File: src/rtl/regwb_arbiter.sv
`default_nettype none
// ============================================================================
//  Module      : regwb_arbiter
//  Description : Write-back arbiter and register scoreboard for an
//                NREG x DW register bank.
//                - Two write-back sources share the bank's single write port:
//                  ALU and the memory load unit. Each cycle one of them is
//                  granted, with round-robin fairness when both request.
//                - The winner's write is registered and presented to the
//                  bank one cycle later.
//                - A busy bit per register records a pending write. The
//                  issue logic uses it to stall on RAW and WAW hazards.
//
//  Optional feature:
//                REGWB_BYPASS_EN - when defined, a register whose write is
//                on the bank port this cycle (wr_en=1, wr_addr) does not
//                cause a stall. Sources are forwarded from wr_data by the
//                issue unit. The destination check is also dropped, because
//                the new reservation's set overrides the same-edge clear.
//
//  Ports       :
//    clk, rst                      clock, synchronous active-high reset
//    iss_valid/src1/src2/dest      issue request and its register operands
//    iss_stall                     combinational hazard stall to issue unit
//    alu_req/addr/data, alu_gnt    ALU write-back request and grant
//    mem_req/addr/data, mem_gnt    load write-back request and grant
//    wr_en/wr_addr/wr_data         registered write port to register bank
//    busy_vec                      scoreboard, bit i = write pending to reg i
//    err_unres                     sticky: write granted to unreserved reg
//
//  Revision    : 1.0 - initial release
// ============================================================================
module regwb_arbiter #(
    parameter int DW = 8,
    parameter int AW = 3
) (
    input  logic              clk,
    input  logic              rst,
    // issue side
    input  logic              iss_valid,
    input  logic [AW-1:0]     iss_src1,
    input  logic [AW-1:0]     iss_src2,
    input  logic [AW-1:0]     iss_dest,
    output logic              iss_stall,
    // ALU write-back source
    input  logic              alu_req,
    input  logic [AW-1:0]     alu_addr,
    input  logic [DW-1:0]     alu_data,
    output logic              alu_gnt,
    // load write-back source
    input  logic              mem_req,
    input  logic [AW-1:0]     mem_addr,
    input  logic [DW-1:0]     mem_data,
    output logic              mem_gnt,
    // register bank write port
    output logic              wr_en,
    output logic [AW-1:0]     wr_addr,
    output logic [DW-1:0]     wr_data,
    // scoreboard and status
    output logic [2**AW-1:0]  busy_vec,
    output logic              err_unres
);

    localparam int c_NREG = 2**AW;

    // ------------------------------------------------------------------------
    // State
    // ------------------------------------------------------------------------
    // r_last_alu: 1 when the ALU won the most recent contended arbitration.
    // Reset to 0 so the ALU is favoured at the first contention.
    logic                r_last_alu;
    logic                r_wr_en;
    logic [AW-1:0]       r_wr_addr;
    logic [DW-1:0]       r_wr_data;
    logic [c_NREG-1:0]   r_busy;
    logic                r_err;

    // ------------------------------------------------------------------------
    // Combinational signals
    // ------------------------------------------------------------------------
    logic                w_contend;
    logic                w_alu_gnt;
    logic                w_mem_gnt;
    logic                w_any_gnt;
    logic [AW-1:0]       w_win_addr;
    logic [DW-1:0]       w_win_data;
    logic                w_src1_busy;
    logic                w_src2_busy;
    logic                w_dest_busy;
    logic                w_stall;
    logic                w_issue;
    logic                w_unres;
    logic [c_NREG-1:0]   w_busy_nxt;

    // ------------------------------------------------------------------------
    // Arbitration
    // ------------------------------------------------------------------------
    // A lone requester always wins. Under contention the source that lost
    // last time wins now, which alternates grants under sustained contention.
    always_comb begin
        w_contend  = alu_req & mem_req;
        w_alu_gnt  = alu_req & (~mem_req | ~r_last_alu);
        w_mem_gnt  = mem_req & (~alu_req |  r_last_alu);
        w_any_gnt  = w_alu_gnt | w_mem_gnt;
        w_win_addr = w_alu_gnt ? alu_addr : mem_addr;
        w_win_data = w_alu_gnt ? alu_data : mem_data;
        // The busy bit is checked as seen in the grant cycle.
        w_unres    = w_any_gnt & ~r_busy[w_win_addr];
    end

    assign alu_gnt = w_alu_gnt;
    assign mem_gnt = w_mem_gnt;

    // ------------------------------------------------------------------------
    // Hazard detection
    // ------------------------------------------------------------------------
    always_comb begin
`ifdef REGWB_BYPASS_EN
        // The register being written right now frees at this edge. Its
        // value is forwarded from wr_data, so it is not a hazard.
        w_src1_busy = r_busy[iss_src1] & ~(r_wr_en & (iss_src1 == r_wr_addr));
        w_src2_busy = r_busy[iss_src2] & ~(r_wr_en & (iss_src2 == r_wr_addr));
        // Safe because a set beats a same-edge clear of the same register.
        w_dest_busy = r_busy[iss_dest] & ~(r_wr_en & (iss_dest == r_wr_addr));
`else
        w_src1_busy = r_busy[iss_src1];
        w_src2_busy = r_busy[iss_src2];
        w_dest_busy = r_busy[iss_dest];
`endif
        w_stall = iss_valid & (w_src1_busy | w_src2_busy | w_dest_busy);
        w_issue = iss_valid & ~w_stall;
    end

    assign iss_stall = w_stall;

    // ------------------------------------------------------------------------
    // Scoreboard next state
    // ------------------------------------------------------------------------
    // Each bit clears when its write is on the bank port. It sets when an
    // accepted issue reserves it. The set term is ORed last, so a
    // reservation made in the same cycle as the clear survives.
    generate
        for (genvar gi = 0; gi < c_NREG; gi++) begin : g_busy
            logic w_set;
            logic w_clr;
            assign w_set = w_issue & (iss_dest == AW'(gi));
            assign w_clr = r_wr_en & (r_wr_addr == AW'(gi));
            assign w_busy_nxt[gi] = w_set | (r_busy[gi] & ~w_clr);
        end
    endgenerate

    // ------------------------------------------------------------------------
    // Sequential state
    // ------------------------------------------------------------------------
    always_ff @(posedge clk) begin
        if (rst) begin
            // A grant in the reset cycle is dropped here. No write follows.
            r_last_alu <= 1'b0;
            r_wr_en    <= 1'b0;
            r_wr_addr  <= '0;
            r_wr_data  <= '0;
            r_busy     <= '0;
            r_err      <= 1'b0;
        end else begin
            // The pointer moves only when both sources competed.
            if (w_contend) begin
                r_last_alu <= w_alu_gnt;
            end
            r_wr_en <= w_any_gnt;
            // Address and data hold when there is no grant. They are only
            // meaningful while wr_en is high.
            if (w_any_gnt) begin
                r_wr_addr <= w_win_addr;
                r_wr_data <= w_win_data;
            end
            r_busy <= w_busy_nxt;
            if (w_unres) begin
                r_err <= 1'b1;
            end
        end
    end

    assign wr_en     = r_wr_en;
    assign wr_addr   = r_wr_addr;
    assign wr_data   = r_wr_data;
    assign busy_vec  = r_busy;
    assign err_unres = r_err;

endmodule
`default_nettype wire

File: config.mk
export PLATFORM = ihp-sg13g2
export DESIGN_NAME = regwb_arbiter
export DESIGN_NICKNAME = d
export VERILOG_FILES = /design/src/rtl/regwb_arbiter.sv
export SDC_FILE = /design/constraint.sdc
export NUM_CORES = 1
export LEC_CHECK = 0
export BUFFER_PORTS_ARGS = -buffer_cell sg13g2_buf_4
export CORE_MARGIN = 20
export CORE_UTILIZATION = 54
export DETAILED_ROUTE_END_ITERATION = 6
export PLACE_DENSITY = 0.86
export SETUP_SLACK_MARGIN = 0.05
export SYNTH_ARGS = -nofsm -noshare
export SYNTH_HDL_FRONTEND = slang
export SYNTH_SLANG_ARGS = --single-unit
File: constraint.sdc
create_clock -name clk -period 2.2 [get_ports clk]
set_input_delay 0.44 -clock clk [delete_from_list [all_inputs] [get_ports clk]]
set_output_delay 0.44 -clock clk [all_outputs]
set_load 0.05 [all_outputs]
==> results of run 1 <==
[tightest hold or removal path: cells and delay by family, from the launching register on]
kind	cells	cell delay, ps
flip-flops	1	200
AND/OR/NAND/NOR	2	100
[cell families after synthesis]
group | after synthesis | synth area share, %
compound gates | 30 | 11.33
xor+xnor | 1 | 0.5666
buf+inv | 7 | 1.912
flops | 22 | 42.07
mux | 19 | 18.91
other cells | 1 | 0.2833
simple gates | 76 | 24.93
[Yosys cell counts, drive strengths merged]
cell    instances  area (sq um)
a21oi           8         78.02
nand2b          8         72.58
or3             1         12.70
o21ai          19         172.4
mux4            7         266.7
nand3b          1         12.70
inv             2         10.89
a22oi           1         10.85
a221oi          2         29.03
and2            2         18.14
dfrbpq         22          1078
nor2           26         188.7
xor2            1         14.52
mux2           12         217.7
nor3           11         99.79
nor2b          17         154.2
or2             3         27.22
nand2           6         43.55
nand3           1         9.072
buf             5         38.10
tiehi           1         7.258
[cell type report]
class / count / area [sq um]
Clock buffer: 5 / 45.36
Clock inverter: 2 / 10.89
Fill cell: 177 / 771.1
Inverter: 2 / 10.89
Multi-Input combinational cell: 126 / 1428
Sequential cell: 22 / 1078
Tie cell: 22 / 159.7
Timing Repair Buffer: 66 / 907.2
[worst paths after layout]
kind	startpoint	endpoint	slack, ps	cells past startpoint
worst min-delay path	wr_data[7]	wr_data[7]	330	2
worst min register to register	wr_data[7]	wr_data[7]	330	2
worst max register to register	busy_vec[3]	busy_vec[0]	800	5
worst max-delay path	iss_src1[0]	iss_stall	390	7
[stage by stage]
stage          worst slack (ps)  instance area, sq um
2_1_floorplan             575.9                  2714
3_3_place_gp              431.2                  3583
3_5_place_dp              404.6                  3583
4_1_cts                   401.6                  3640
5_1_grt                   329.9                  3640
6_report                  389.4                  3640
[layer usage]
metal / track usage, % / vias to the layer above
Metal1: - / 728
Metal2: 20.43 / 647
Metal3: 10.95 / 29
Metal4: 0.1609 / 0
Metal5: 0 / -
[flip-flops by register name, summed over array words and instances (netlist names)]
signal      cells
busy_vec        8
err_unres       1
r_last_alu      1
wr_addr         3
wr_data         8
wr_en           1
[report_power, final]
part,internal (uW),switching (uW)
Combinational,108,112
Sequential,565,15.9
Clock,48.3,89.4
Total,721,218
==> metrics.sh, run 1 <==
PLACE.PORT_BUFFERS=59
INITIAL_UTILIZATION_PCT=58.08
DRT-INITIAL-DRC-COUNT=67
MAXCLOCKFREQUENCY_GHz=0.5523
CLK_PIN_SLEW_PS=70
POST-CTS-SETUP-BUFFERS=0
CTS-BUFFERS-INSERTED=5
ROUTE.DETAILED.VIAS_PER_INST=5.731
CRITICAL_PATH_ARRIVAL_PS=1370
CHIPHEIGHT_UM=108.9
REPORT.FINAL.SLEW_VIOL_COUNT=0
CRIT_FAMILY='compound AO/OA/AOI/OAI gates'
VIA_COUNT_OF_THE_FIRST_GLOBAL_ROUTING_PASS=1456
P_TOTAL_uW=938.5
YS_SEQ_ELEMENTS=22
GRT_MAX_DEGREE=9
HIGHEST-SIGNAL-LAYER='Metal4'
HTREEDEPTH=2
NNETSFINAL=281
TIMING.SETUP.TNS_PS=0
POWERDENSITY_mW_PER_MM2=257.8
LAYOUT.CELLS.MOST_COMMON_LIST='59 x sg13g2_buf_4, 26 x sg13g2_nor2_1, 22 x sg13g2_dfrbpq_1, 22 x sg13g2_tiehi, 19 x sg13g2_o21ai_1'
PERIOD_SHARE_PCT=82.30
GLOBALROUTETOTALUTIL_PCT=7.567
SETUP_VIOL_COUNT_FINAL=0
SLOWEST_STAGE='sg13g2_a221oi_1'
CLK-INSERTION-DELAY-LATE_PS=200
DRIVE_GT1_SHARE_PCT=26.53
CRIT_BUF_INV=2
FINAL.HOLD.WORST_SLACK_PS=328.0
CTS_ROOT_BUFFER='sg13g2_buf_2'
YS_SEQ_AREA_SHARE_PCT=42.07
TAPS=0
POSTSYNTHAREAPERCELL_SQ_UM=16.42
RSZ_0062_RAISED_AFTER_GLOBAL_ROUTING='false'
INSTANCES_NO_FILL=245
PLACEMENTROWS=17
POST_SYNTH_INST_COUNT=156
ROUTE.DETAILED.DRC=0
CTS_NUM_SINKS=22
IRDROPWORSTVDD_uV=1733
OVERFLOW=0
DIE_X_UM=108.9
DIE_AREA_SQ_MM=0.01185
MAX-SLEW-MARGIN-REL_PCT=89.64
COUNT_OF_ANTENNA_VIOLATING_NETS_LEFT_AFTER_DETAILED_ROUTING=0
VIAS=1404
HOLDBUFCOUNTCTS=0
DRT-METAL2-WL_UM=3549
STATUS='finished, final reports clean'
METAL3ROUTEDLENGTH_UM=2709
MAXCAPVIOLATIONS=0
CP_MAX_FANOUT=3
FINALHOLDVIOLATIONS=0
LAYOUT-AREA-OVERHEAD-VS-SYNTH_PCT=42.07
YS_TYPES=23
WORSTPATHREQUIRED_PS=1760
GP_CONGESTION=0.5804
CELLLEAKAGEPOWER_uW=0.07682
TIMING.CRITICAL_PATH.TO_TYPE='output pin'
COUNT_OF_PINS_ON_THE_BLOCK_BOUNDARY=60
WL_METAL4_UM=153
INSERTEDDIODECOUNT=0
FIN_CRIT_PS=1811
FANOUT_VIOLATIONS=0
SLOWEST_DELAY_PS=250
FIRSTDRTPASSITERS=4
CLOCK_TREE.BUFFER_DEPTH=2
PATH_CELLS='buf_4 -> mux4_1 -> or2_1 -> a221oi_1 -> o21ai_1 -> and2_1 -> buf_4'
MIN_PATH_TYPE='register to register'
CRITPATHMOSTFREQUENTCELL='sg13g2_buf_4'
GRT_FIRST_PASS_WIRELENGTH_UM=10110
NUMPLACEDINSTANCES=238
UTILIZATION_PCT=82.52
YOSYSWARNINGS=1
POST_DP_HPWL_UM=5454
CRIT_PATH_START_KIND='input port'
CORE_AREA_SQ_MM=0.004411
GRT_ANTENNA_BEFORE_REPAIR=0
PATH_CLASS='input port to output pin'
POST_SYNTH_INSTANCE_AREA_SQ_MM=0.002562
POST_CTS.RESIZED_INSTANCES=0
TIMING_WORST_SLEW_PIN_VALUE_PS=259.8
CTS_TREE='built'
ROUTE.DETAILED.WL_PER_INST_UM=26.17
WL_UM=6412
FINAL_WORST_CLOCK_SKEW_PS=2.646
FINAL_COMMON_CELL='sg13g2_buf_4'
Note: power is estimated with default switching activity, not from simulation.
==> run 2: changes to the inputs <==
--- a/config.mk
+++ b/config.mk
@@ -7,9 +7,9 @@
 export LEC_CHECK = 0
 export BUFFER_PORTS_ARGS = -buffer_cell sg13g2_buf_4
 export CORE_MARGIN = 20
-export CORE_UTILIZATION = 54
+export CORE_UTILIZATION = 50
 export DETAILED_ROUTE_END_ITERATION = 6
-export PLACE_DENSITY = 0.86
+export PLACE_DENSITY = 0.81
 export SETUP_SLACK_MARGIN = 0.05
 export SYNTH_ARGS = -nofsm -noshare
 export SYNTH_HDL_FRONTEND = slang
==> constraint.sdc (replaced) <==
create_clock -name clk -period 1.7 [get_ports clk]
set_input_delay 0.34 -clock clk [delete_from_list [all_inputs] [get_ports clk]]
set_output_delay 0.34 -clock clk [all_outputs]
set_load 0.05 [all_outputs]
==> metrics.sh, run 2 (synthesis gave the netlist of run 1 again) <==
WL_UM=6310
VIA_COUNT_OF_THE_FIRST_GLOBAL_ROUTING_PASS=1462
MIN_PATH_TYPE='register to register'
PLACE.PORT_BUFFERS=59
RSZ_0062_RAISED_AFTER_GLOBAL_ROUTING='false'
CP_MAX_FANOUT=3
CRITICAL_PATH_ARRIVAL_PS=1270
VIAS=1408
NNETSFINAL=287
REPORT.FINAL.SLEW_VIOL_COUNT=0
P_TOTAL_uW=1275
HTREEDEPTH=2
PATH_CLASS='input port to output pin'
SETUP_VIOL_COUNT_FINAL=0
METAL3ROUTEDLENGTH_UM=2561
NETSWITCHINGPOWER_uW=283.5
CLK_PIN_SLEW_PS=40
CRIT_PATH_START_KIND='input port'
FINAL_COMMON_CELL='sg13g2_buf_4'
TAPS=0
WORST_HOLD_PATH.ENDPOINT='wr_data[5]'
CTS_NUM_SINKS=22
CRIT_BUF_INV=3
CLK-INSERTION-DELAY-LATE_PS=190
DRT-INITIAL-DRC-COUNT=126
R2R_START='busy_vec[7]'
GRT_ANTENNA_BEFORE_REPAIR=0
COUNT_OF_PINS_ON_THE_BLOCK_BOUNDARY=60
FIRSTDRTPASSITERS=4
FINALHOLDVIOLATIONS=0
STATUS='finished, final reports clean'
CRITPATHMOSTFREQUENTCELL='sg13g2_buf_4'
SEQUENTIALPOWERSHARE_PCT=59.4
WORSTPATHREQUIRED_PS=1360
GP_CONGESTION=0.5338
DIE_AREA_SQ_MM=0.01245
ENDPOINT_OF_THE_MOST_CRITICAL_REGISTER_TO_REGISTER_PATH='busy_vec[7]'
ROUTE.DETAILED.WL_PER_INST_UM=25.14
SLOWEST_STAGE='sg13g2_mux4_1'
INSTANCES_NO_FILL=251
MAXCAPVIOLATIONS=0
CTS_ROOT_BUFFER='sg13g2_buf_4'
P_INT_uW=991.1
POST_DP_HPWL_UM=5250
FIN_CRIT_PS=1607
SLOWEST_DELAY_PS=220
HOLD_PATH_STARTPOINT='wr_data[5]'
R2R_SLACK_PS=340
INITIAL_UTILIZATION_PCT=53.00
INSERTEDDIODECOUNT=0
PERIOD_SHARE_PCT=94.53
CRIT_FAMILY='buffers and inverters'
OVERFLOW=0
NUMPLACEDINSTANCES=240
POWERDENSITY_mW_PER_MM2=342.4
POWER_SHARE_OF_THE_COMBINATIONAL_GROUP_PCT=22.5
GLOBALROUTETOTALUTIL_PCT=7.017
MAX-SLEW-MARGIN-REL_PCT=91.11
TIMING_WORST_SLEW_PIN_VALUE_PS=223.0
DRT-METAL2-WL_UM=3622
TIMING.CRITICAL_PATH.TO_TYPE='output pin'
WL_METAL4_UM=126
IRDROPWORSTVDD_uV=2388
DRIVE_GT1_SHARE_PCT=28.69
CTS_TREE='built'
GRT_MAX_DEGREE=9
COUNT_OF_ANTENNA_VIOLATING_NETS_LEFT_AFTER_DETAILED_ROUTING=0
CHIPHEIGHT_UM=111.6
LAYOUT.CELLS.MOST_COMMON_LIST='64 x sg13g2_buf_4, 26 x sg13g2_nor2_1, 22 x sg13g2_tiehi, 19 x sg13g2_o21ai_1, 17 x sg13g2_nor2b_1'
SWITCHING_SHARE_PCT=22.24
CORE_AREA_SQ_MM=0.004834
FILLERINSTANCES=193
POWER_FRAC_CLOCK_PCT=18.1
POST_DP_CELL_AREA_SQ_MM=0.003598
FINAL_DESIGN_AREA_NO_FILL_SQ_MM=0.003723
ROUTE.DETAILED.DRC=0
MAXCLOCKFREQUENCY_GHz=0.6223
GRT_FIRST_PASS_WIRELENGTH_UM=9684
CLOCK_TREE.BUFFER_DEPTH=2
CTS-BUFFERS-INSERTED=5
TIMING.SETUP.TNS_PS=0
CELLLEAKAGEPOWER_uW=0.1025
LAYOUT-AREA-OVERHEAD-VS-SYNTH_PCT=45.33
ROUTE.DETAILED.VIAS_PER_INST=5.610
DIE_X_UM=111.6
FINAL_WORST_CLOCK_SKEW_PS=2.528
PLACEMENTROWS=18
CELL_DEPTH_OF_THE_WORST_HOLD_PATH=2
REG2REG_DEPTH=7
PATH_CELLS='buf_4 -> mux4_1 -> nand2b_1 -> a221oi_1 -> buf_2 -> o21ai_1 -> and2_1 -> buf_4'
FANOUT_VIOLATIONS=0
-- run 2: area by class of cell --
class                           count  area (sq um)  share of cell area, %
Multi-Input combinational cell    126          1428                  38.35
Sequential cell                    22          1089                  29.24
Timing Repair Buffer               72         952.6                  25.58
Tie cell                           22         159.7                  4.288
Clock buffer                        5         72.58                  1.949
Clock inverter                      2         10.89                 0.2924
Inverter                            2         10.89                 0.2924
-- run 2: worst reg2reg max path: stages, from the launching register on --
cell and delay, ps:
sg13g2_dfrbpq_2 230, sg13g2_mux4_1 200, sg13g2_nand2b_1 90, sg13g2_a221oi_1 160, sg13g2_buf_2 130, sg13g2_buf_1 70
sg13g2_nand3_1 190, sg13g2_o21ai_1 150
-- run 2: timing repair --
item	CTS	global route
endpoints found under the setup margin	0	1
hold buffers	0	0
resized for setup	0	6
setup buffers	0	4
-- run 2: power groups by stage --
stage                     sequential, uW  combinational (uW)  clock (uW)
after detailed placement             764                 284           0
after global placement               763                 277           0
after CTS                            756                 284         232
after global routing                 759                 306         250
after floorplan                      807                 116           0
final                                757                 287         230
-- run 2: stage by stage --
stage / util, % / worst slack, ps / hold slack, ps
floorplan: - / 269.9 / 327.7
global placement: 74.44 / 122.7 / 305.1
detailed placement: 74.44 / 88.09 / 311.8
CTS: 76.16 / 65.60 / 326.0
global route: 77.03 / 23.40 / 339.4
finish: 77.03 / 93.02 / 322.0
-- run 2: routing by layer --
metal	up-vias	track usage (%)	part of all wire (%)
Metal1	742	-	-
Metal2	639	19.27	57
Metal3	27	10.03	41
Metal4	0	0	2.0
Metal5	-	0	0
-- run 2: worst max-delay path by stage --
stage                 from         to  cells after the start
4_1_cts        busy_vec[2]  iss_stall                      6
3_3_place_gp   iss_src1[0]  iss_stall                      7
6_report       iss_src1[0]  iss_stall                      8
3_5_place_dp   iss_src1[0]  iss_stall                      7
5_1_grt        busy_vec[7]  iss_stall                      7
2_1_floorplan  busy_vec[2]  iss_stall                      5
==> run 3: changes to the inputs <==
--- a/config.mk
+++ b/config.mk
@@ -5,7 +5,7 @@
 export SDC_FILE = /design/constraint.sdc
 export NUM_CORES = 1
 export LEC_CHECK = 0
-export BUFFER_PORTS_ARGS = -buffer_cell sg13g2_buf_4
+export BUFFER_PORTS_ARGS = -buffer_cell sg13g2_buf_2
 export CORE_MARGIN = 20
 export CORE_UTILIZATION = 50
 export DETAILED_ROUTE_END_ITERATION = 6
==> metrics.sh, run 3 (synthesis gave the netlist of run 1 again) <==
PATH_CLASS='input port to output pin'
PATH_CELLS='buf_2 -> mux4_1 -> or2_1 -> a221oi_1 -> o21ai_1 -> and2_1 -> buf_2'
CHIPHEIGHT_UM=111.6
GP_CONGESTION=0.5329
IRDROPWORSTVDD_uV=3328
REPORT.FINAL.SLEW_VIOL_COUNT=0
FIRSTDRTPASSITERS=4
CRIT_PATH_START_KIND='input port'
NNETSFINAL=285
ROUTE.DETAILED.VIAS_PER_INST=5.293
MAX-SLEW-MARGIN-REL_PCT=91.32
WORSTPATHREQUIRED_PS=1360
WL_UM=5994
GLOBALROUTETOTALUTIL_PCT=6.925
DRIVE_GT1_SHARE_PCT=27.31
POST_DP_HPWL_UM=5081
FANOUT_VIOLATIONS=0
INSERTEDDIODECOUNT=0
STATUS='finished, final reports clean'
FIN_CRIT_PS=1581
ROUTE.DETAILED.WL_PER_INST_UM=24.07
POWER_FRAC_CLOCK_PCT=18.9
CTS_TREE='built'
P_INT_uW=957.0
GRTUSAGEMETAL4_PCT=0
PLACE.PORT_BUFFERS=59
POST-CTS-SETUP-BUFFERS=0
FINAL_WORST_CLOCK_SKEW_PS=1.862
GRT_ANTENNA_BEFORE_REPAIR=0
RSZ_0062_RAISED_AFTER_GLOBAL_ROUTING='false'
GLOBALROUTE.BUSIESTLAYER='Metal2'
VIA_COUNT_OF_THE_FIRST_GLOBAL_ROUTING_PASS=1462
FINALHOLDVIOLATIONS=0
TAPS=0
CLK-INSERTION-DELAY-LATE_PS=200
CTS_NUM_SINKS=22
SEQUENTIALPOWERSHARE_PCT=60.8
SWITCHING_SHARE_PCT=22.89
VIAS=1318
CELLLEAKAGEPOWER_uW=0.1067
GRT_FIRST_PASS_WIRELENGTH_UM=9432
CRITPATHMOSTFREQUENTCELL='sg13g2_buf_2'
CRITICAL_PATH_ARRIVAL_PS=1240
FILLERINSTANCES=256
SLOWEST_DELAY_PS=220
HTREEDEPTH=2
DIE_X_UM=111.6
ROUTE.DETAILED.DRC=0
TIMING.SETUP.TNS_PS=0
MIN_PATH_TYPE='register to register'
DRT-INITIAL-DRC-COUNT=80
OVERFLOW=0
CLK_PIN_SLEW_PS=40
NETSWITCHINGPOWER_uW=284.1
LAYOUT.CELLS.MOST_COMMON_LIST='59 x sg13g2_buf_2, 26 x sg13g2_nor2_1, 22 x sg13g2_tiehi, 19 x sg13g2_o21ai_1, 19 x sg13g2_dfrbpq_1'
MAXCAPVIOLATIONS=0
GROUTE.LAYER.METAL3.USAGE_PCT=9.773
INITIAL_UTILIZATION_PCT=53.00
TIMING_WORST_SLEW_PIN_VALUE_PS=217.6
GRT_MAX_DEGREE=9
POWERDENSITY_mW_PER_MM2=367.2
COUNT_OF_ANTENNA_VIOLATING_NETS_LEFT_AFTER_DETAILED_ROUTING=0
CRIT_FAMILY='compound AO/OA/AOI/OAI gates'
COUNT_OF_PINS_ON_THE_BLOCK_BOUNDARY=60
P_TOTAL_uW=1241
CTS-BUFFERS-INSERTED=5
GROUTE.LAYER.METAL2.USAGE_PCT=19.19
FINAL_COMMON_CELL='sg13g2_buf_2'
SETUP_VIOL_COUNT_FINAL=0
CRIT_BUF_INV=2
MAXCLOCKFREQUENCY_GHz=0.6323
POWER_SHARE_OF_THE_COMBINATIONAL_GROUP_PCT=20.3
TIMING.CRITICAL_PATH.TO_TYPE='output pin'
SLOWEST_STAGE='sg13g2_mux4_1'
CLOCK_TREE.BUFFER_DEPTH=2
PLACEMENTROWS=18
CP_MAX_FANOUT=2
CTS_ROOT_BUFFER='sg13g2_buf_4'
CORE_AREA_SQ_MM=0.004834
DIE_AREA_SQ_MM=0.01245
LAYOUT-AREA-OVERHEAD-VS-SYNTH_PCT=31.94
PERIOD_SHARE_PCT=93.03
==> run 3: cell count changes in the layout (fill, tap and decap cells not counted), sizes merged <==
cell,before,now
buf,77,75
==> run 3: final timing paths <==
check | startpoint | endpoint | depth (start not counted) | slack (ps)
setup / recovery | iss_src1[0] | iss_stall | 7 | 120
hold / removal | wr_data[4] | wr_data[4] | 2 | 320
setup reg to reg | busy_vec[7] | busy_vec[4] | 6 | 350
hold reg to reg | wr_data[4] | wr_data[4] | 2 | 320
==> run 3: area by class of cell <==
class / count / area [sq um] / share of cell area, %
multi-input combinational: 126 / 1428 / 42.24
sequential: 22 / 1083 / 32.05
timing repair buffer: 70 / 615.1 / 18.20
tie: 22 / 159.7 / 4.724
clock buffer: 5 / 72.58 / 2.147
clock inverter: 2 / 10.89 / 0.3221
inverter: 2 / 10.89 / 0.3221
==> run 3: worst min-delay path: stages (launching register included) <==
cell and delay (ps):
sg13g2_dfrbpq_1 180, sg13g2_nor2_1 60, sg13g2_nor3_1 40
==> run 3: what timing repair did <==
item | in CTS | in global routing
endpoints found under the setup margin | 0 | 1
hold buffers | 0 | 0
resized for setup | 0 | 3
==> run 3: metal layers <==
metal	part of all wire (%)	wire length, um
Metal4	1.1	64
Metal3	40	2372
Metal5	0	0
Metal2	59	3557
==> run 3: power by group through the flow <==
stage               Sequential [uW]  Clock, uW  Combinational [uW]
floorplan                       807          0                 116
global placement                761          0                 248
finish                          754        235                 252
CTS                             753        233                 253
global route                    756        254                 271
detailed placement              762          0                 252
==> run 3: through the flow <==
| stage | hold WS (ps) | area (sq um) | util (%) | setup WS [ps] | instances |
|---|---|---|---|---|---|
| CTS | 319.2 | 3375 | 69.82 | 91.41 | 249 |
| global placement | 301.8 | 3291 | 68.09 | 118.9 | 242 |
| floorplan | 327.7 | 2714 | - | 269.9 | 177 |
| finish | 316.6 | 3380 | 69.93 | 118.5 | 249 |
| global route | 330.9 | 3380 | 69.93 | 55.35 | 249 |
| detailed placement | 306.7 | 3291 | 68.09 | 92.00 | 242 |
